The PDK used here is IHP SG13G2 with a modified .lib file: the timing, capacitance and power values were changed, while the .lef, .gds and wire RC files are unchanged. All results below are for the modified .lib, and differ from what the original PDK gives.

`src/rtl/mc_ctrl.sv`:
```
// Multicycle MIPS-subset control unit: a Moore FSM with registered per-state controls.
// Only the FETCH handshake strobes (mem_ready), pc_en (zero) and reset gating are combinational.
module mc_ctrl (
  input  logic       clk,
  input  logic       rst_n,
  input  logic [5:0] op,
  input  logic [5:0] funct,
  input  logic       zero,
  input  logic       mem_ready,
  output logic       pc_write,
  output logic       pc_write_cond,
  output logic       pc_en,
  output logic [1:0] pc_src,
  output logic       ir_write,
  output logic       i_or_d,
  output logic       mem_read,
  output logic       mem_write,
  output logic       reg_write,
  output logic       reg_dst,
  output logic       mem_to_reg,
  output logic       alu_src_a,
  output logic [1:0] alu_src_b,
  output logic [2:0] alu_ctr,
  output logic       ext_op,
  output logic [3:0] state,
  output logic       illegal
);

  typedef enum logic [3:0] {
    S_FETCH    = 4'd0,
    S_DECODE   = 4'd1,
    S_MEM_ADDR = 4'd2,
    S_MEM_RD   = 4'd3,
    S_MEM_WB   = 4'd4,
    S_MEM_WR   = 4'd5,
    S_R_EXE    = 4'd6,
    S_R_WB     = 4'd7,
    S_BRANCH   = 4'd8,
    S_JUMP     = 4'd9,
    S_I_EXE    = 4'd10,
    S_I_WB     = 4'd11
  } state_e;

  localparam logic [5:0] OP_RTYPE = 6'b000000;
  localparam logic [5:0] OP_LW    = 6'b100011;
  localparam logic [5:0] OP_SW    = 6'b101011;
  localparam logic [5:0] OP_BEQ   = 6'b000100;
  localparam logic [5:0] OP_J     = 6'b000010;
  localparam logic [5:0] OP_ORI   = 6'b001101;
  localparam logic [5:0] F_ADDU   = 6'b100001;
  localparam logic [5:0] F_SUBU   = 6'b100011;
  localparam logic [2:0] ALU_ADD  = 3'b010;
  localparam logic [2:0] ALU_SUB  = 3'b110;
  localparam logic [2:0] ALU_OR   = 3'b001;

  // fetch marks the state whose ir_write/pc_write follow mem_ready
  typedef struct packed {
    logic       jump_wr;
    logic       br_wr;
    logic       fetch;
    logic [1:0] pc_src;
    logic       i_or_d;
    logic       mem_read;
    logic       mem_write;
    logic       reg_write;
    logic       reg_dst;
    logic       mem_to_reg;
    logic       alu_src_a;
    logic [1:0] alu_src_b;
    logic [2:0] alu_ctr;
    logic       ext_op;
  } ctl_t;

  function automatic ctl_t ctl_default();
    ctl_t c;
    c         = '0;
    c.alu_ctr = ALU_ADD;
    c.ext_op  = 1'b1;
    return c;
  endfunction

  function automatic ctl_t ctl_of(input state_e st, input logic [5:0] fn);
    ctl_t c;
    c = ctl_default();
    case (st)
      S_FETCH:    begin c.fetch = 1'b1; c.mem_read = 1'b1; c.alu_src_b = 2'b01; end
      S_DECODE:   c.alu_src_b = 2'b11;
      S_MEM_ADDR: begin c.alu_src_a = 1'b1; c.alu_src_b = 2'b10; end
      S_MEM_RD:   begin c.mem_read = 1'b1; c.i_or_d = 1'b1; end
      S_MEM_WB:   begin c.reg_write = 1'b1; c.mem_to_reg = 1'b1; end
      S_MEM_WR:   begin c.mem_write = 1'b1; c.i_or_d = 1'b1; end
      S_R_EXE:    begin
        c.alu_src_a = 1'b1;
        c.alu_ctr   = (fn == F_SUBU) ? ALU_SUB : ALU_ADD;
      end
      S_R_WB:     begin c.reg_write = 1'b1; c.reg_dst = 1'b1; end
      S_BRANCH:   begin
        c.alu_src_a = 1'b1;
        c.alu_ctr   = ALU_SUB;
        c.br_wr     = 1'b1;
        c.pc_src    = 2'b01;
      end
      S_JUMP:     begin c.jump_wr = 1'b1; c.pc_src = 2'b10; end
      S_I_EXE:    begin
        c.alu_src_a = 1'b1;
        c.alu_src_b = 2'b10;
        c.ext_op    = 1'b0;
        c.alu_ctr   = ALU_OR;
      end
      S_I_WB:     c.reg_write = 1'b1;
      default:    c = ctl_default();
    endcase
    return c;
  endfunction

  state_e     state_q, state_d;
  logic [5:0] op_q, funct_q;
  logic       illegal_q;
  logic       bad_d;
  logic [5:0] funct_sel_d;
  ctl_t       ctl_q, ctl_d, ctl_s;
  logic       fetch_go_s;

  // next-state decode; MEM_ADDR steers on the opcode captured when DECODE was left
  always_comb begin
    state_d = state_q;
    bad_d   = 1'b0;
    case (state_q)
      S_FETCH:    state_d = mem_ready ? S_DECODE : S_FETCH;
      S_DECODE: begin
        if ((op == OP_RTYPE) && ((funct == F_ADDU) || (funct == F_SUBU))) begin
          state_d = S_R_EXE;
        end else if ((op == OP_LW) || (op == OP_SW)) begin
          state_d = S_MEM_ADDR;
        end else if (op == OP_BEQ) begin
          state_d = S_BRANCH;
        end else if (op == OP_J) begin
          state_d = S_JUMP;
        end else if (op == OP_ORI) begin
          state_d = S_I_EXE;
        end else begin
          state_d = S_FETCH;
          bad_d   = 1'b1;
        end
      end
      S_MEM_ADDR: state_d = (op_q == OP_LW) ? S_MEM_RD : S_MEM_WR;
      S_MEM_RD:   state_d = mem_ready ? S_MEM_WB : S_MEM_RD;
      S_MEM_WB:   state_d = S_FETCH;
      S_MEM_WR:   state_d = mem_ready ? S_FETCH : S_MEM_WR;
      S_R_EXE:    state_d = S_R_WB;
      S_R_WB:     state_d = S_FETCH;
      S_BRANCH:   state_d = S_FETCH;
      S_JUMP:     state_d = S_FETCH;
      S_I_EXE:    state_d = S_I_WB;
      S_I_WB:     state_d = S_FETCH;
      default:    state_d = S_FETCH;
    endcase
    funct_sel_d = (state_q == S_DECODE) ? funct : funct_q;
    ctl_d       = ctl_of(state_d, funct_sel_d);
  end

  // state, instruction latch, sticky flag and controls for the state being entered
  always_ff @(posedge clk) begin
    if (!rst_n) begin
      state_q   <= S_FETCH;
      op_q      <= 6'd0;
      funct_q   <= 6'd0;
      illegal_q <= 1'b0;
      ctl_q     <= ctl_of(S_FETCH, 6'd0);
    end else begin
      state_q   <= state_d;
      illegal_q <= illegal_q | bad_d;
      ctl_q     <= ctl_d;
      if (state_q == S_DECODE) begin
        op_q    <= op;
        funct_q <= funct;
      end
    end
  end

  // while reset is held every control sits at its quiet default
  always_comb begin
    if (rst_n) begin
      ctl_s = ctl_q;
    end else begin
      ctl_s = ctl_default();
    end
  end

  assign fetch_go_s    = ctl_s.fetch & mem_ready;
  assign pc_write      = ctl_s.jump_wr | fetch_go_s;
  assign pc_write_cond = ctl_s.br_wr;
  assign pc_en         = pc_write | (pc_write_cond & zero);
  assign pc_src        = ctl_s.pc_src;
  assign ir_write      = fetch_go_s;
  assign i_or_d        = ctl_s.i_or_d;
  assign mem_read      = ctl_s.mem_read;
  assign mem_write     = ctl_s.mem_write;
  assign reg_write     = ctl_s.reg_write;
  assign reg_dst       = ctl_s.reg_dst;
  assign mem_to_reg    = ctl_s.mem_to_reg;
  assign alu_src_a     = ctl_s.alu_src_a;
  assign alu_src_b     = ctl_s.alu_src_b;
  assign alu_ctr       = ctl_s.alu_ctr;
  assign ext_op        = ctl_s.ext_op;
  assign state         = state_q;
  assign illegal       = illegal_q & rst_n;

endmodule

```
`config.mk`:
```
export PLATFORM = ihp-sg13g2
export DESIGN_NAME = mc_ctrl
export DESIGN_NICKNAME = d
export VERILOG_FILES = /design/src/rtl/mc_ctrl.sv
export SDC_FILE = /design/constraint.sdc
export NUM_CORES = 1
export LEC_CHECK = 0
export BUFFER_PORTS_ARGS = -buffer_cell sg13g2_buf_2
export CAP_MARGIN = 20
export CORE_UTILIZATION = 35
export DETAILED_ROUTE_END_ITERATION = 10
export GPL_TIMING_DRIVEN = 0
export HOLD_SLACK_MARGIN = 0.08
export LIB_FILES = /design/modified/sg13g2_stdcell_typ_1p20V_25C.lib
export MAX_ROUTING_LAYER = Metal4
export PLACE_DENSITY = 0.58
export SYNTH_ARGS = -nofsm -noshare
export SYNTH_HDL_FRONTEND = slang
export SYNTH_SLANG_ARGS = --single-unit
export TNS_END_PERCENT = 20
```
`constraint.sdc`:
```
create_clock -name clk -period 1.2 [get_ports clk]
set_input_delay 0.24 -clock clk [delete_from_list [all_inputs] [get_ports clk]]
set_output_delay 0.24 -clock clk [all_outputs]
set_load 0.05 [all_outputs]
```
`ihp-sg13g2_excerpts/config.mk`:
```
# From ihp-sg13g2/config.mk (excerpt)
# A value set with ?= is a default, which the design's own settings replace.
export DONT_USE_CELLS += \
sg13g2_lgcp_1 \
sg13g2_sighold \
sg13g2_slgcp_1 \
sg13g2_dfrbp_2
export MIN_ROUTING_LAYER    ?= Metal2
export MAX_ROUTING_LAYER    ?= Metal5
```
`ihp-sg13g2_excerpts/tech.lef`:
```
# From ihp-sg13g2/lef/sg13g2_tech.lef (excerpt)
LAYER Metal1
  TYPE ROUTING ;
  DIRECTION HORIZONTAL ;
  PITCH 0.42 ;
  WIDTH 0.16 ;
END Metal1
LAYER Metal2
  TYPE ROUTING ;
  DIRECTION VERTICAL ;
  PITCH 0.48 ;
  WIDTH 0.20 ;
END Metal2
LAYER Metal3
  TYPE ROUTING ;
  DIRECTION HORIZONTAL ;
  PITCH 0.42 ;
  WIDTH 0.20 ;
END Metal3
LAYER Metal4
  TYPE ROUTING ;
  DIRECTION VERTICAL ;
  PITCH 0.48 ;
  WIDTH 0.20 ;
END Metal4
LAYER Metal5
  TYPE ROUTING ;
  DIRECTION HORIZONTAL ;
  PITCH 0.42 ;
  WIDTH 0.20 ;
END Metal5
# From ihp-sg13g2/lef/sg13g2_stdcell.lef (excerpt)
SITE CoreSite
  CLASS CORE ;
  SIZE 0.48 BY 3.78 ;
END CoreSite
```
`ihp-sg13g2_excerpts/setRC.tcl`:
```
# From ihp-sg13g2/setRC.tcl (excerpt)
# kohm/um and pF/um, for estimates until the routed wires are extracted.
set_layer_rc -layer Metal2 -resistance 2.53519E-03 -capacitance 1.69121E-04
set_layer_rc -layer Metal3 -resistance 1.54329E-03 -capacitance 1.82832E-04
set_layer_rc -layer Metal4 -resistance 6.31424E-04 -capacitance 1.66454E-04
set_layer_rc -layer Metal5 -resistance 6.84051E-04 -capacitance 8.57431E-05
set_wire_rc -signal -resistance 2.07259E-03 -capacitance 1.73072E-04
set_wire_rc -clock -resistance 2.48603E-03 -capacitance 1.44812E-04
```
`ihp-sg13g2_excerpts/modified/cells.lib`:
```
/* modified .lib: these are not the original PDK's values */
/* Excerpt of the modified library that the flow read. It holds, for a selection of cell families,
   the type with the most instances after synthesis (run 1). Some cells of the worst setup path
   after layout (run 1) are included. Some of that path's arcs have their delay table, with only the
   index points near the path's slews and loads. Of an arc's conditions, only those that set its
   delay on the path are kept. The other tables are samples, cut to their first index points. Other
   cells, attributes and tables are omitted. */
/* /design/modified/sg13g2_stdcell_typ_1p20V_25C.lib (modified) */
library (sg13g2_stdcell_typ_1p20V_25C) {
  delay_model : table_lookup;
  capacitive_load_unit (1,pf);
  leakage_power_unit : "1pW";
  time_unit : "1ns";
  voltage_unit : "1V";
  input_threshold_pct_fall : 50;
  input_threshold_pct_rise : 50;
  nom_voltage : 1.2;
  output_threshold_pct_fall : 50;
  output_threshold_pct_rise : 50;
  slew_lower_threshold_pct_fall : 20;
  slew_lower_threshold_pct_rise : 20;
  slew_upper_threshold_pct_fall : 80;
  slew_upper_threshold_pct_rise : 80;
  power_lut_template (POWER_7x7ds1) {
    variable_1 : input_transition_time;
    variable_2 : total_output_net_capacitance;
  }
  lu_table_template (TIMING_DELAY_7x7ds1) {
    variable_1 : input_net_transition;
    variable_2 : total_output_net_capacitance;
  }
  power_lut_template (passive_POWER_7x1ds1) {
    variable_1 : input_transition_time;
  }
  cell (sg13g2_a21o_1) {
    area : 12.7008;
    pin (X) {
      direction : "output";
      function : "((A1*A2)+B1)";
      max_capacitance : 0.3;
      timing () {
        related_pin : "A2";
        timing_sense : positive_unate;
        timing_type : combinational;
        when : "!B1";
        cell_rise (TIMING_DELAY_7x7ds1) {
          index_1 ("0.0186, 0.0966, 0.174");
          index_2 ("0.001, 0.0234");
          values ( \
            "0.116027, 0.212731", \
            "0.161538, 0.258823", \
            "0.194774, 0.293559" \
          );
        }
      }
    }
    pin (A1) {
      direction : "input";
      capacitance : 0.00285346;
      rise_capacitance : 0.00284548;
      fall_capacitance : 0.00286145;
    }
    pin (A2) {
      direction : "input";
      capacitance : 0.00294771;
      rise_capacitance : 0.00299396;
      fall_capacitance : 0.00290144;
    }
    pin (B1) {
      direction : "input";
      capacitance : 0.00276321;
      rise_capacitance : 0.00283076;
      fall_capacitance : 0.00269568;
    }
  }
  cell (sg13g2_a21oi_1) {
    area : 9.072;
    cell_leakage_power : 95.0159;
    pin (Y) {
      direction : "output";
      function : "!((A1*A2)+B1)";
      max_capacitance : 0.3;
    }
    pin (A1) {
      direction : "input";
      capacitance : 0.00316462;
      rise_capacitance : 0.00313522;
      fall_capacitance : 0.00319402;
    }
    pin (A2) {
      direction : "input";
      capacitance : 0.00320196;
      rise_capacitance : 0.00325061;
      fall_capacitance : 0.00315332;
    }
    pin (B1) {
      direction : "input";
      capacitance : 0.0030222;
      rise_capacitance : 0.00309624;
      fall_capacitance : 0.00294818;
    }
  }
  cell (sg13g2_and2_1) {
    area : 9.072;
    cell_leakage_power : 152.747;
    pin (X) {
      direction : "output";
      function : "(A*B)";
      max_capacitance : 0.3;
      timing () {
        related_pin : "A";
        timing_sense : positive_unate;
        timing_type : combinational;
        cell_rise (TIMING_DELAY_7x7ds1) {
          index_1 ("0.0186, 0.0966, 0.174");
          index_2 ("0.001, 0.0234");
          values ( \
            "0.0477342, 0.097259", \
            "0.0709108, 0.121136", \
            "0.0861199, 0.13694" \
          );
        }
      }
      internal_power () {
        related_pin : "B";
        rise_power (POWER_7x7ds1) {
          index_1 ("0.0186, 0.0966, 0.174");
          index_2 ("0.001, 0.0234");
          values ( \
            "0.00564186, 0.00593244", \
            "0.00546386, 0.00572398", \
            "0.00543144, 0.00564827" \
          );
        }
      }
    }
    pin (A) {
      direction : "input";
      capacitance : 0.00233916;
      rise_capacitance : 0.00234082;
      fall_capacitance : 0.00233748;
    }
    pin (B) {
      direction : "input";
      capacitance : 0.00233323;
      rise_capacitance : 0.00238234;
      fall_capacitance : 0.00228412;
    }
  }
  cell (sg13g2_buf_1) {
    area : 7.2576;
    cell_leakage_power : 113.627;
    pin (X) {
      direction : "output";
      function : "A";
      max_capacitance : 0.3;
      timing () {
        related_pin : "A";
        timing_sense : positive_unate;
        timing_type : combinational;
        cell_rise (TIMING_DELAY_7x7ds1) {
          index_1 ("0.0186, 0.0966, 0.174, 0.3294, 0.6408");
          index_2 ("0.001, 0.0234, 0.039");
          values ( \
            "0.0487069, 0.113009, 0.155713", \
            "0.0813148, 0.146243, 0.189017", \
            "0.101712, 0.167363, 0.210056", \
            "0.13025, 0.19865, 0.241262", \
            "0.168615, 0.244028, 0.286275" \
          );
        }
      }
    }
    pin (A) {
      direction : "input";
      capacitance : 0.0024671;
      rise_capacitance : 0.00249908;
      fall_capacitance : 0.00243511;
    }
  }
  cell (sg13g2_buf_8) {
    area : 23.5872;
    pin (X) {
      direction : "output";
      function : "A";
      max_capacitance : 2.4;
      timing () {
        related_pin : "A";
        timing_sense : positive_unate;
        timing_type : combinational;
        cell_fall (TIMING_DELAY_7x7ds1) {
          index_1 ("0.0186, 0.0966, 0.174");
          index_2 ("0.001, 0.1872, 0.312");
          values ( \
            "0.06178, 0.126012, 0.161016", \
            "0.098194, 0.163612, 0.198674", \
            "0.122438, 0.189977, 0.225054" \
          );
        }
      }
    }
    pin (A) {
      direction : "input";
      capacitance : 0.0093367;
      rise_capacitance : 0.00949265;
      fall_capacitance : 0.00918076;
    }
  }
  cell (sg13g2_dfrbpq_1) {
    area : 48.9888;
    cell_leakage_power : 765.774;
    pin (Q) {
      direction : "output";
      function : "IQ";
      max_capacitance : 0.3;
    }
    pin (CLK) {
      direction : "input";
      capacitance : 0.00362828;
      rise_capacitance : 0.00388985;
      fall_capacitance : 0.00332312;
      internal_power () {
        rise_power (passive_POWER_7x1ds1) {
          index_1 ("0.0186, 0.0966");
          values ( \
            "0.00817463, 0.00788877" \
          );
        }
      }
    }
    pin (D) {
      direction : "input";
      capacitance : 0.0018597;
      rise_capacitance : 0.00184648;
      fall_capacitance : 0.00187293;
    }
    pin (RESET_B) {
      direction : "input";
      capacitance : 0.00666352;
      rise_capacitance : 0.00667653;
      fall_capacitance : 0.00665268;
    }
    ff (IQ,IQN) {
      clear : "RESET_B'";
      clocked_on : "CLK";
      next_state : "D";
    }
  }
  cell (sg13g2_dfrbpq_2) {
    area : 50.8032;
    pin (Q) {
      direction : "output";
      function : "IQ";
      max_capacitance : 0.6;
      timing () {
        related_pin : "CLK";
        timing_sense : non_unate;
        timing_type : rising_edge;
        cell_fall (TIMING_DELAY_7x7ds1) {
          index_1 ("0.0186, 0.0966");
          index_2 ("0.001, 0.0468");
          values ( \
            "0.186812, 0.256669", \
            "0.228898, 0.298675" \
          );
        }
      }
    }
    pin (CLK) {
      direction : "input";
      capacitance : 0.00364057;
      rise_capacitance : 0.00390258;
      fall_capacitance : 0.00333488;
    }
    pin (D) {
      direction : "input";
      capacitance : 0.0018645;
      rise_capacitance : 0.00185146;
      fall_capacitance : 0.00187754;
    }
    pin (RESET_B) {
      direction : "input";
      capacitance : 0.00672124;
      rise_capacitance : 0.00673481;
      fall_capacitance : 0.00670994;
    }
    ff (IQ,IQN) {
      clear : "RESET_B'";
      clocked_on : "CLK";
      next_state : "D";
    }
  }
  cell (sg13g2_inv_1) {
    area : 5.4432;
    cell_leakage_power : 83.1642;
    pin (Y) {
      direction : "output";
      function : "!(A)";
      max_capacitance : 0.3;
      timing () {
        related_pin : "A";
        timing_sense : negative_unate;
        timing_type : combinational;
        cell_rise (TIMING_DELAY_7x7ds1) {
          index_1 ("0.0186, 0.0966, 0.174");
          index_2 ("0.001, 0.0234");
          values ( \
            "0.0246776, 0.101876", \
            "0.0478001, 0.152855", \
            "0.0593512, 0.193236" \
          );
        }
      }
    }
    pin (A) {
      direction : "input";
      capacitance : 0.00338359;
      rise_capacitance : 0.00344466;
      fall_capacitance : 0.00332254;
    }
  }
  cell (sg13g2_nand2_1) {
    area : 7.2576;
    cell_leakage_power : 126.743;
    pin (Y) {
      direction : "output";
      function : "!(A*B)";
      max_capacitance : 0.3;
      timing () {
        related_pin : "A";
        timing_sense : negative_unate;
        timing_type : combinational;
        cell_rise (TIMING_DELAY_7x7ds1) {
          index_1 ("0.0186, 0.0966");
          index_2 ("0.001, 0.0234");
          values ( \
            "0.0231724, 0.0885975", \
            "0.0445797, 0.132103" \
          );
        }
      }
      internal_power () {
        related_pin : "B";
        rise_power (POWER_7x7ds1) {
          index_1 ("0.0186, 0.0966, 0.174");
          index_2 ("0.001, 0.0234, 0.039");
          values ( \
            "0.00191815, 0.00206323, 0.00203896", \
            "0.00176814, 0.00192937, 0.00193448", \
            "0.00188254, 0.00186873, 0.00190522" \
          );
        }
      }
    }
    pin (A) {
      direction : "input";
      capacitance : 0.00300137;
      rise_capacitance : 0.00304475;
      fall_capacitance : 0.00295799;
    }
    pin (B) {
      direction : "input";
      capacitance : 0.00309724;
      rise_capacitance : 0.00321987;
      fall_capacitance : 0.00297461;
    }
  }
  cell (sg13g2_nor2_1) {
    area : 7.2576;
    cell_leakage_power : 60.5342;
    pin (Y) {
      direction : "output";
      function : "!(A+B)";
      max_capacitance : 0.3;
      timing () {
        related_pin : "A";
        timing_sense : negative_unate;
        timing_type : combinational;
        cell_rise (TIMING_DELAY_7x7ds1) {
          index_1 ("0.0186, 0.0966, 0.174");
          index_2 ("0.001, 0.0234");
          values ( \
            "0.029783, 0.122771", \
            "0.0465835, 0.144868", \
            "0.0557123, 0.164149" \
          );
        }
      }
    }
    pin (A) {
      direction : "input";
      capacitance : 0.00328393;
      rise_capacitance : 0.00325315;
      fall_capacitance : 0.00331471;
    }
    pin (B) {
      direction : "input";
      capacitance : 0.00315258;
      rise_capacitance : 0.00323219;
      fall_capacitance : 0.00307297;
    }
  }
  cell (sg13g2_o21ai_1) {
    area : 9.072;
    cell_leakage_power : 131.706;
    pin (Y) {
      direction : "output";
      function : "!((A1+A2)*B1)";
      max_capacitance : 0.3;
      timing () {
        related_pin : "A2";
        timing_sense : negative_unate;
        timing_type : combinational;
        cell_rise (TIMING_DELAY_7x7ds1) {
          index_1 ("0.0966, 0.174");
          index_2 ("0.001, 0.0234");
          values ( \
            "0.0624072, 0.178914", \
            "0.0770648, 0.203624" \
          );
        }
      }
    }
    pin (A1) {
      direction : "input";
      capacitance : 0.00306811;
      rise_capacitance : 0.0031524;
      fall_capacitance : 0.00298382;
    }
    pin (A2) {
      direction : "input";
      capacitance : 0.00303995;
      rise_capacitance : 0.00321006;
      fall_capacitance : 0.00286983;
    }
    pin (B1) {
      direction : "input";
      capacitance : 0.00292076;
      rise_capacitance : 0.00300265;
      fall_capacitance : 0.00283887;
    }
  }
  cell (sg13g2_or2_1) {
    area : 9.072;
    cell_leakage_power : 82.7244;
    pin (X) {
      direction : "output";
      function : "(A+B)";
      max_capacitance : 0.3;
      timing () {
        related_pin : "B";
        timing_sense : positive_unate;
        timing_type : combinational;
        cell_fall (TIMING_DELAY_7x7ds1) {
          index_1 ("0.0186, 0.0966");
          index_2 ("0.001, 0.0234, 0.039");
          values ( \
            "0.0696732, 0.122144, 0.151187", \
            "0.0955614, 0.148733, 0.17804" \
          );
        }
      }
    }
    pin (A) {
      direction : "input";
      capacitance : 0.0029625;
      rise_capacitance : 0.00295116;
      fall_capacitance : 0.00297383;
    }
    pin (B) {
      direction : "input";
      capacitance : 0.00275654;
      rise_capacitance : 0.00281875;
      fall_capacitance : 0.00269432;
    }
  }
  cell (sg13g2_tiehi) {
    area : 7.2576;
    cell_leakage_power : 91.1638;
    pin (L_HI) {
      direction : "output";
      function : "1";
    }
  }
  cell (sg13g2_xor2_1) {
    area : 14.5152;
    cell_leakage_power : 232.869;
    pin (X) {
      direction : "output";
      function : "(A^B)";
      max_capacitance : 0.3;
      timing () {
        related_pin : "A";
        timing_sense : non_unate;
        timing_type : combinational;
        cell_rise (TIMING_DELAY_7x7ds1) {
          index_1 ("0.0186, 0.0966");
          index_2 ("0.001, 0.0234");
          values ( \
            "0.0557899, 0.181134", \
            "0.0829726, 0.212579" \
          );
        }
      }
    }
    pin (A) {
      direction : "input";
      capacitance : 0.00695178;
      rise_capacitance : 0.00703452;
      fall_capacitance : 0.00686902;
    }
    pin (B) {
      direction : "input";
      capacitance : 0.00621409;
      rise_capacitance : 0.00631229;
      fall_capacitance : 0.00611588;
    }
  }
}
```
(results with the modified .lib)
-- The excerpt's cells in the synthesized netlist (run 1)
- instances and area (cell ; count ; area (um2)):
    dfrbpq_1 ; 29 ; 1420.7
    nand2_1 ; 19 ; 137.9
    and2_1 ; 18 ; 163.3
    a21oi_1 ; 13 ; 117.9
    o21ai_1 ; 11 ; 99.8
    nor2_1 ; 11 ; 79.8
    inv_1 ; 10 ; 54.4
    buf_1 ; 9 ; 65.3
    a21o_1 ; 4 ; 50.8
    or2_1 ; 4 ; 36.3
    xor2_1 ; 1 ; 14.5
    tiehi ; 1 ; 7.3
    other types (16) ; 43 ; 464.4
    all cells ; 173 ; 2712.5

-- Cell delays on the worst setup path of the routed design (run 1)
Loads are pin plus wire capacitance. Wire resistance can move a delay away from a plain table lookup.
- path type: reg-to-reg
- launch clock arrival: 0.2200 ns
- arc by arc (cell ; timing arc ; transitions ; input wire delay (ns) ; input slew (ns) ; output load (pF) ; arc delay (ns)):
    dfrbpq_2 ; CLK -> Q ; rise -> fall ; 0.0000 ; 0.0418 ; 0.0149 ; 0.2204
    buf_8 ; A -> X ; fall -> fall ; 0.0002 ; 0.0401 ; 0.0324 ; 0.0825
    or2_1 ; B -> X ; fall -> fall ; 0.0008 ; 0.0270 ; 0.0048 ; 0.0815
    a22oi_1 ; A2 -> Y ; fall -> rise ; 0.0000 ; 0.0265 ; 0.0174 ; 0.2194
    buf_1 ; A -> X ; rise -> rise ; 0.0003 ; 0.2427 ; 0.0038 ; 0.1227
    buf_1 ; A -> X ; rise -> rise ; 0.0000 ; 0.0334 ; 0.0038 ; 0.0630
    buf_1 ; A -> X ; rise -> rise ; 0.0000 ; 0.0253 ; 0.0044 ; 0.0612
    a21o_1 ; A2 -> X ; rise -> rise ; 0.0000 ; 0.0270 ; 0.0098 ; 0.1588
    a21oi_1 ; A2 -> Y ; rise -> fall ; 0.0002 ; 0.0732 ; 0.0061 ; 0.1188
    o21ai_1 ; A2 -> Y ; fall -> rise ; 0.0001 ; 0.1041 ; 0.0052 ; 0.0857
- arrival time: 1.4358 ns
- required time: 1.2789 ns
- slack: -0.1570 ns

(results with the modified .lib)
==> results.md, run 1 <==
* Core Util, Final at 54.12%
* PortBufs at 39
* Antenna cell count at 0
* IO Count at 40
* CTS buffer count at 9
* Pwr per Cell Area at 476.2 nW/um2
* CP most frequent cell: buf_1
* Period utilization at 113.1%
* Worst-path clk slew at approximately 0.040 ns
* Initial antenna violation count at 0
* Post-route worst setup slack at -0.1570 ns
* Metal2 Routed Length at 3135 um
* H-tree depth at 3
* Wire per inst at between 15 and 20 um
* Syn Area/Cell at 15.68 um2
* Yosys top cell area share at between 50% and 60%
* DIE WIDTH at between 100 and 150 um
* Worst slew pin tran at 0.2427 ns
* Fraction of layout cells with a size suffix above 1 at 33.10%
* Seq/Total Area, Yosys at 52.38%
* Max Clock Skew at a little under 0.005 ns
* Crit-path max cell delay at between 0.2 and 0.25 ns
* Worst skew pair latency at 0.22 ns
* Most frequent cell after synthesis: dfrbpq_1
* Max-fanout violation count at 0
* Number of vias per cell at 5.139
* Die area at 15140 um2
* Crit-path leading delay family: compound AO/OA/AOI/OAI gates
* Well Taps at 0
* Fin area at 3932 um2
* Internal at 1.459 mW
* Maximum VDD drop at between 5 and 6 mV
* CTS tree: done
* DP HPWL at 4272 um
* FP Rows at 22
* Slowest CP cell: dfrbpq_2
* Reg2reg path depth at 9
* Hold_sp: funct[1]
* Design Power at 1.872 mW
* Residual DRC count at 0
* Largest net degree at the start of global routing at 9
* Final setup fails at 11
* Placed Cells at 248
* Critical Path RT at 1.28 ns
* Metal4 routed WL at 133 um
* CP Class: flop to flop
* Logic pwr share at 10.4%
* Post-synth top cells: dfrbpq_1, nand2_1, and2_1
* Initial Util at 37.34%
* Worst EP arrival at 1.44 ns
* NumNets Final at 298
* Minimum clock period at 1.357 ns
* Crit Path Max Fanout at 7
* Critical Path End Type: flop
* Metal3 wire len at about 2500 um
* Synth area leader: dfrbpq_1
* Leakage power at 338.7 nW
* Total Wirelength at 5727 um
* Worst slew margin at around nine tenths
* Setup tns final at -0.9810 ns
* Synth area leaders: dfrbpq_1, and2_1, nand2_1, a21oi_1, o21ai_1
* Hold WS at approximately 0.18 ns
* Yosys warning total at 1
* Max Transition Viols Final at 0
* Worst hold path depth at 3
* Net Sw Frac at roughly 22%
* Grt total ovfl at 0
* CTS sink count at 29
* Area post-placement at 3371 um2
* Failing checks: negative setup slack
* Post-Syn Instances at 173
* Hold Path Class: primary input to flop
* FF+latch count, synth at 29
* Number of max-cap violations at 0
* RR Endpoint: ctl_q[11]
* Reg-to-reg slack, setup at -0.16 ns
* Gpl congestion at 0.6046
* Final Non-Filler Cells at roughly 290
* Layout area overhead at 44.95%
* Antenna viol nets, final at 0
* NetSw at 413.5 uW
* Hold Path End: ctl_q[3]
* WP buf/inv at 4
* CP cell instances: buf_8 > or2_1 > a22oi_1 > buf_1 > buf_1 > buf_1 > a21o_1 > a21oi_1 > o21ai_1
* Initial DRC count at 89
* Power share of the sequential group at 52.3%
* Most common flop cell mapped by yosys: dfrbpq_1
* Worst path depth at 9
* Cell variety after synth at 28
* Number of global-route vias before repair at 1528
* RSZ-0062 raised after global routing: true
* Startpoint Class: flop
* First-pass DRT Iterations at 4
* Root Buffer: buf_4
* Core area at 7265 um2
* Fin. Hold Viols at 0
* Status: complete, but fails checks
* Die height at 123.0 um
* Top Metal Used: Metal4
* Clk buf depth at 2
* First-pass GRT wire length at 9072 um
* Clock Power Share at 37.2%
* Max Fclk at 736.9 MHz
* Pre-CTS setup slack at -0.3133 ns
* Netlist Area Pre-Place at 2713 um2
* GR Util All Layers at under 10%
* Reg-to-reg startpoint: state[1]
* Vias post-DR at about 1500
## sequential cells by signal, summed over array words and instances (netlist names)
register   count
illegal_q      1
state          4
op_q           6
ctl_q         18
## cell type report
| cell class | count | area (um2) |
|---|---|---|
| Multi-Input combinational cell | 123 | 1208 |
| Tie cell | 29 | 210.5 |
| Sequential cell | 29 | 1432 |
| Inverter | 10 | 59.88 |
| Buffer | 10 | 114.3 |
| Clock buffer | 16 | 203.2 |
| Fill cell | 428 | 3333 |
| Timing Repair Buffer | 70 | 704.0 |
## what timing repair did
| action | in CTS | in global routing |
|---|---|---|
| hold buffers | 0 | 0 |
| setup buffers | 18 | 6 |
| pin swaps | 11 | 6 |
| setup endpoints to repair | 29 | 36 |
| resized for setup | 28 | 22 |
## worst max-delay path by stage
stage                   from        end  slack (ns)
global route        state[1]  ctl_q[11]       -0.20
finish              state[1]  ctl_q[11]       -0.16
floorplan           state[1]   ctl_q[4]       -0.06
detailed placement  state[0]  ctl_q[16]       -0.31
global placement     op_q[5]   ctl_q[4]       -0.26
CTS                 state[2]  ctl_q[16]       -0.06
## cells by family (layout without fill, tap and decap cells)
| kind of cell | Yosys count | count (layout) | share of synthesized area [%] |
|---|---|---|---|
| simple gates | 91 | 91 | 30.84 |
| flops | 29 | 29 | 52.38 |
| other cells | 1 | 29 | 0.2676 |
| buf+inv | 20 | 106 | 4.749 |
| compound gates | 31 | 31 | 11.23 |
| xor+xnor | 1 | 1 | 0.5351 |
## power by group through the flow
| stage | registers, mW | logic, mW | clock network, mW |
|---|---|---|---|
| floorplan | 0.993 | 0.101 | 0 |
| global placement | 0.991 | 0.161 | 0 |
| detailed placement | 0.991 | 0.166 | 0 |
| CTS | 0.979 | 0.187 | 0.717 |
| global route | 0.980 | 0.214 | 0.760 |
| finish | 0.980 | 0.195 | 0.697 |
## cell usage in the layout (no fill, tap or decap), types with 3 or more instances in the layout
master	instances
dfrbpq_1	23
buf_4	23
buf_1	26
inv_2	3
a21oi_1	9
a21oi_2	4
nand4_1	6
buf_2	42
nand3_1	3
and2_1	17
o21ai_1	11
dfrbpq_2	6
buf_8	5
inv_1	7
nor4_1	5
nor2b_1	3
tiehi	29
nand2b_1	7
nor2_1	10
or2_1	4
nand2_1	18
nor3_1	3
## routing by layer
metal   global-route usage [%]  vias to the layer above
Metal1                       -                      801
Metal4                  0.2139                        0
Metal3                   8.222                       40
Metal2                   13.66                      634
Metal5                       -                        -
## tightest hold or removal path, cell delays in order
cell and delay, ns:
buf_2 0.06, nand3_1 0.03, o21ai_1 0.04
Note: power is estimated with default switching activity, not from simulation.
==> run 2, diff against run 1 <==
==> constraint.sdc (replaced) <==
create_clock -name clk -period 1.12 [get_ports clk]
set_input_delay 0.224 -clock clk [delete_from_list [all_inputs] [get_ports clk]]
set_output_delay 0.224 -clock clk [all_outputs]
set_load 0.05 [all_outputs]
(results with the modified .lib)
==> run 2 against run 1 <==
The flow still finishes with violations (negative setup slack). Total power grew 5.9%. Sequential cell count is the same. Maximum frequency grew 2.2%. Critical path depth is 1 lower. Core utilization rose by 1.5 points. Via count is 1.8% lower. Sequential power increased by 7%. Clock-buffer cell count fell by 2. Non-clock buffer count increased by 2. Clock power increased by 1%. Cell count did not move. Critical path type unchanged. Critical endpoint is now ctl_q[6]. Highest routed layer unchanged.
==> results.md, run 2 (synthesized netlist as in run 1, its figures left out) <==
* Grt total ovfl at 0 (unchanged)
* Logic pwr share at 11.5% (+1.1 points)
* RSZ-0062 raised after global routing: true
* IO Count at 40 (unchanged)
* Vias post-DR at 1448 (-1.8%)
* Max Clock Skew at 0.003021 ns (-0.001928 ns)
* Layout area overhead at 48.90%
* Fraction of layout cells with a size suffix above 1 at 33.10% (unchanged)
* GR Util All Layers at 7.487% (+0.037 points)
* Final Non-Filler Cells at 287 (unchanged)
* Max-fanout violation count at 0 (unchanged)
* Multi-input combinational cell area at 1219 um2 (+0.90%)
* Worst EP arrival at 1.41 ns (-0.03 ns)
* Number of max-cap violations at 0 (unchanged)
* FF/Latch Area at 1430 um2 (-0.13%)
* Gpl congestion at 0.6154 (+1.8%)
* CTS tree: done
* Max Transition Viols Final at 0 (unchanged)
* First-pass GRT wire length at 9108 um (+0.40%)
* Fin. Hold Viols at 0 (unchanged)
* Initial DRC count at 69 (-22%)
* Internal at 1.556 mW (+6.7%)
* Number of vias per cell at 5.045 (-1.8%)
* DP HPWL at 4443 um (+4.0%)
* First-pass DRT Iterations at 4 (unchanged)
* Well Taps at 0 (unchanged)
* Worst slew pin tran at 0.2424 ns (-0.0003016 ns)
* Residual DRC count at 0 (unchanged)
* Crit Path Max Fanout at 6 (-1)
* Status: complete, but fails checks
* Final setup fails at 13 (+2)
* Antenna viol nets, final at 0 (unchanged)
* CP Class: flop to flop
* Worst skew pair latency at 0.21 ns (about the same)
* Post-CTS Hold Buffers at 0 (unchanged)
* H-tree depth at 3 (unchanged)
* Net Sw Frac at 21.51% (-0.58 points)
* NetSw at 426.4 uW (+3.1%)
* Die area at 15140 um2 (unchanged)
* NumNets Final at 300 (+0.67%)
* Power share of the sequential group at 53.0% (+0.7 points)
* Pre-CTS setup slack at -0.4206 ns (-0.1073 ns)
* Critical Path End Type: flop
* Core area at 7265 um2 (unchanged)
* Wire per inst at 20.65 um (+3.5%)
* Commonest cells after routing, fill and taps aside: buf_2, tiehi, buf_1
* CTS sink count at 29 (unchanged)
* Clock Power Share at 35.5% (-1.7 points)
* Critical Path RT at 1.20 ns (-0.08 ns)
* Pwr per Cell Area at 491.0 nW/um2 (+3.1%)
* Post-route worst setup slack at -0.2080 ns (-0.05099 ns)
* Max reg flops at 18 (unchanged)
* Register name with the most flops: ctl_q
* Initial Util at 37.34% (unchanged)
* Core Util, Final at 55.59% (+1.5 points)
* Total Wirelength at 5927 um (+3.5%)
* Antenna cell count at 0 (unchanged)
* Largest net degree at the start of global routing at 9 (unchanged)
* Startpoint Class: flop
* FP Rows at 22 (unchanged)
* Minimum clock period at 1.328 ns (-0.02901 ns)
* Worst-path clk slew at 0.04 ns (about the same)
* Root Buffer: buf_4
* PortBufs at 39 (unchanged)
* Placed Cells at 248 (unchanged)
* Max Fclk at 753.0 MHz (+2.2%)
* Clk buf depth at 2 (unchanged)
* Initial antenna violation count at 0 (unchanged)
* DIE WIDTH at 123.0 um (unchanged)
* Worst slew margin at 90.33% (about the same)
* Hold Path Class: primary input to flop
* Leakage power at 330.1 nW (-2.5%)
* Commonest non-fill, non-tap cell in the layout: buf_2
* CTS buffer count at 9 (unchanged)
* Failing checks: negative setup slack
* Die height at 123.0 um (unchanged)
* Maximum VDD drop at 6.363 mV (+19%)
* Number of global-route vias before repair at 1509 (-1.2%)
* Fillcell total at 432 (+0.93%)
* Period utilization at 118.6% (+5.5 points)
==> run 2: worst paths after layout <==
kind,endpoint,cells after the start,from,slack [ns]
hold / removal,ctl_q[3],3,funct[1],0.18
setup / recovery,ctl_q[6],8,state[1],-0.21
hold reg to reg,op_q[1],2,op_q[1],0.36
setup reg to reg,ctl_q[6],8,state[1],-0.21
==> run 2: metrics by stage <==
stage	hold WS [ns]	cell area, um2	TNS, ns	power (mW)
after CTS	0.1675	3888	-1.386	1.984
after global placement	0.3445	3313	-4.352	1.234
after global routing	0.1636	4039	-3.003	2.073
final	0.1766	4039	-1.811	1.983
after floorplan	0.3239	2959	-1.015	1.172
after detailed placement	0.3486	3371	-7.692	1.240
==> run 2: repair_timing <==
item                                    CTS  global route
gates resized for setup                  40            15
setup buffers                            16            10
pin swaps                                 8             9
endpoints found under the setup margin   42            33
==> run 2: cell type report <==
class                      instances  share of cell area, %
buffer                            10                  3.729
clock buffer                      14                  4.672
inverter                          10                  1.482
multi-input combinational        123                  30.19
sequential                        29                  35.40
tie                               29                  5.211
timing repair buffer              72                  19.32
==> run 2: power by group through the flow <==
stage	logic, mW	registers (mW)	clock network (mW)
floorplan	0.108	1.06	0
global placement	0.173	1.06	0
detailed placement	0.179	1.06	0
CTS	0.208	1.05	0.726
global route	0.248	1.05	0.775
finish	0.228	1.05	0.704
==> run 2: per-layer routing <==
layer,vias up,global-route usage (%),wire length (um)
Metal3,18,8.199,2436
Metal2,628,14.03,3441
Metal4,0,0,49
Metal1,802,-,-
Metal5,-,-,0
==> run 2: critical path, stage by stage (launching register included) <==
cell and delay, ns:
dfrbpq_2 0.22, buf_8 0.08, or2_1 0.08, a22oi_1 0.22, a21oi_2 0.17, a21oi_2 0.15
nand3b_1 0.13, buf_2 0.11, o21ai_1 0.03
==> run 3, diff against run 2 <==
--- a/config.mk
+++ b/config.mk
@@ -14,6 +14,7 @@
 export LIB_FILES = /design/modified/sg13g2_stdcell_typ_1p20V_25C.lib
 export MAX_ROUTING_LAYER = Metal4
 export PLACE_DENSITY = 0.58
+export SKIP_LAST_GASP = 1
 export SYNTH_ARGS = -nofsm -noshare
 export SYNTH_HDL_FRONTEND = slang
 export SYNTH_SLANG_ARGS = --single-unit
(results with the modified .lib)
==> run 3 against run 2 <==
The flow still finishes with violations (negative setup slack). First-iteration DRC count grew 33%. Total power down 0.79%. Clock-buffer cell count did not move. Register-to-register slack hardly changed. Sequential cell count is the same. Sequential power about the same. Global-route usage is essentially flat. Via count up 2.2%. Combinational power fell by 7%. Critical path type unchanged.
==> results.md, run 3 (synthesized netlist as in run 1, its figures left out) <==
* Worst-path clk slew at 0.04 ns (about the same)
* Slowest CP cell: dfrbpq_2
* GR Util All Layers at 7.450% (-0.037 points)
* Worst slew margin at 90.24% (-0.091 points)
* Number of global-route vias before repair at 1495 (-0.93%)
* Commonest non-fill, non-tap cell in the layout: buf_2
* Pwr per Cell Area at 501.1 nW/um2 (+2.1%)
* Status: complete, but fails checks
* CTS buffer count at 9 (unchanged)
* GR Layer Usage Metal2 at 14.03% (unchanged)
* Crit-path max cell delay at 0.22 ns (about the same)
* DIE WIDTH at 123.0 um (unchanged)
* CP most frequent cell: a21oi_2
* Clock Power Share at 35.8% (+0.3 points)
* NumNets Final at 306 (+2.0%)
* Worst slew pin tran at 0.2446 ns (+0.002286 ns)
* Well Taps at 0 (unchanged)
* Root Buffer: buf_4
* H-tree depth at 3 (unchanged)
* Max-fanout violation count at 0 (unchanged)
* Grt total ovfl at 0 (unchanged)
* Max Fclk at 746.9 MHz (-0.81%)
* Final Non-Filler Cells at 293 (+2.1%)
* Total Wirelength at 5972 um (+0.76%)
* IO Count at 40 (unchanged)
* Antenna cell count at 0 (unchanged)
* Global route hottest layer: Metal2
* CP Class: flop to flop
* Post-CTS Hold Buffers at 0 (unchanged)
* Hold WS at 0.1757 ns (-0.0008570 ns)
* Fraction of layout cells with a size suffix above 1 at 29.69% (-3.4 points)
* Critical Path End Type: flop
* Vias post-DR at 1480 (+2.2%)
* Internal at 1.542 mW (-0.92%)
* Period utilization at 119.5% (+0.97 points)
* Fin. Hold Viols at 0 (unchanged)
* Metal3 Track Usage GR at 8.107% (-0.092 points)
* Gpl congestion at 0.6154 (unchanged)
* Number of max-cap violations at 0 (unchanged)
* Placed Cells at 248 (unchanged)
* DP HPWL at 4443 um (unchanged)
* Metal4 usage at 0% (unchanged)
* Antenna viol nets, final at 0 (unchanged)
* CP cell instances: buf_8 > or2_1 > a22oi_1 > a21oi_2 > a21oi_2 > nand3b_1 > buf_2 > o21ai_1
* Die area at 15140 um2 (unchanged)
* Max reg flops at 18 (unchanged)
* Initial DRC count at 92 (+33%)
* Initial Util at 37.34% (unchanged)
* Failing checks: negative setup slack
* Post-route worst setup slack at -0.2189 ns (-0.01088 ns)
* Largest net degree at the start of global routing at 9 (unchanged)
* First-pass GRT wire length at 9021 um (-0.96%)
* Wire per inst at 20.38 um (-1.3%)
* Leakage power at 334.7 nW (+1.4%)
* Max Transition Viols Final at 0 (unchanged)
* Logic pwr share at 10.8% (-0.7 points)
* Worst EP arrival at 1.42 ns (about the same)
* Hold Path Class: primary input to flop
* CTS tree: done
* Power share of the sequential group at 53.4% (+0.4 points)
* Startpoint Class: flop
* Design Power at 1.967 mW (-0.79%)
* FP Rows at 22 (unchanged)
* Maximum VDD drop at 6.660 mV (+4.7%)
* Critical Path RT at 1.20 ns (about the same)
* PortBufs at 39 (unchanged)
* First-pass DRT Iterations at 4 (unchanged)
* Max Clock Skew at 0.003198 ns (+0.0001769 ns)
* RSZ-0062 raised after global routing: true
* Initial antenna violation count at 0 (unchanged)
* Layout area overhead at 44.75%
* Residual DRC count at 0 (unchanged)
* Crit Path Max Fanout at 6 (unchanged)
* Pre-CTS setup slack at -0.4206 ns (unchanged)
* Final setup fails at 34 (+21)
* Worst skew pair latency at 0.21 ns (about the same)
* Net Sw Frac at 21.61% (+0.10 points)
* NetSw at 425.1 uW (-0.31%)
* Minimum clock period at 1.339 ns (+0.01088 ns)
* Core area at 7265 um2 (unchanged)
* CTS sink count at 29 (unchanged)
* Register name with the most flops: ctl_q
* Clk buf depth at 2 (unchanged)
* Core Util, Final at 54.05% (-1.5 points)
* Die height at 123.0 um (unchanged)
* Reg-to-reg slack, setup at -0.22 ns (about the same)
* Commonest cells after routing, fill and taps aside: buf_2, buf_1, tiehi
* Number of vias per cell at 5.051 (+0.12%)
## run 3: cell count changes in the layout (fill, tap and decap cells not counted), moves of 3 or more
cell	before	now
buf_1	26	38
buf_4	17	14
buf_2	42	46
buf_8	9	3
## run 3: layer usage
metal   wire, um  vias up
Metal5         0        -
Metal4       221        0
Metal3      2442       32
Metal2      3308      633
Metal1         -      815
## run 3: repair_timing
action | 4_1_cts | 5_1_grt
setup buffers | 16 | 16
hold endpoints to repair | 0 | 0
pin swaps | 8 | 5
endpoints found under the setup margin | 42 | 39
gates resized for setup | 19 | 15
## run 3: worst paths after layout
kind	from	endpoint	cells past startpoint
setup / recovery	state[1]	ctl_q[6]	8
hold / removal	funct[1]	ctl_q[3]	3
setup reg to reg	state[1]	ctl_q[6]	8
hold reg to reg	op_q[1]	op_q[1]	2
## run 3: power by group through the flow
stage | Sequential, mW | Clock, mW | Combinational [mW]
final | 1.05 | 0.705 | 0.212
after floorplan | 1.06 | 0 | 0.108
after global placement | 1.06 | 0 | 0.173
after detailed placement | 1.06 | 0 | 0.179
after CTS | 1.05 | 0.726 | 0.194
after global routing | 1.05 | 0.775 | 0.232
## run 3: final cells by class
cell class	instances	area, um2
Clock buffer	14	188.7
Multi-Input combinational cell	123	1214
Fill cell	442	3339
Inverter	10	59.88
Buffer	10	112.5
Timing Repair Buffer	78	711.2
Tie cell	29	210.5
Sequential cell	29	1430
## run 3: per-stage QoR
stage,instance area (um2),setup TNS [ns]
final,3926,-3.576
after global routing,3926,-6.498
after CTS,3774,-3.624
after detailed placement,3371,-7.692
after global placement,3313,-4.352
after floorplan,2959,-1.015
## run 3: worst max-delay path: cells and delay by family, from the launching register on
| kind | cells | cell delay (ns) |
|---|---|---|
| AO/OA/AOI/OAI | 4 | 0.58 |
| buffers and inverters | 2 | 0.19 |
| flip-flops | 1 | 0.22 |
| AND/OR/NAND/NOR | 2 | 0.21 |
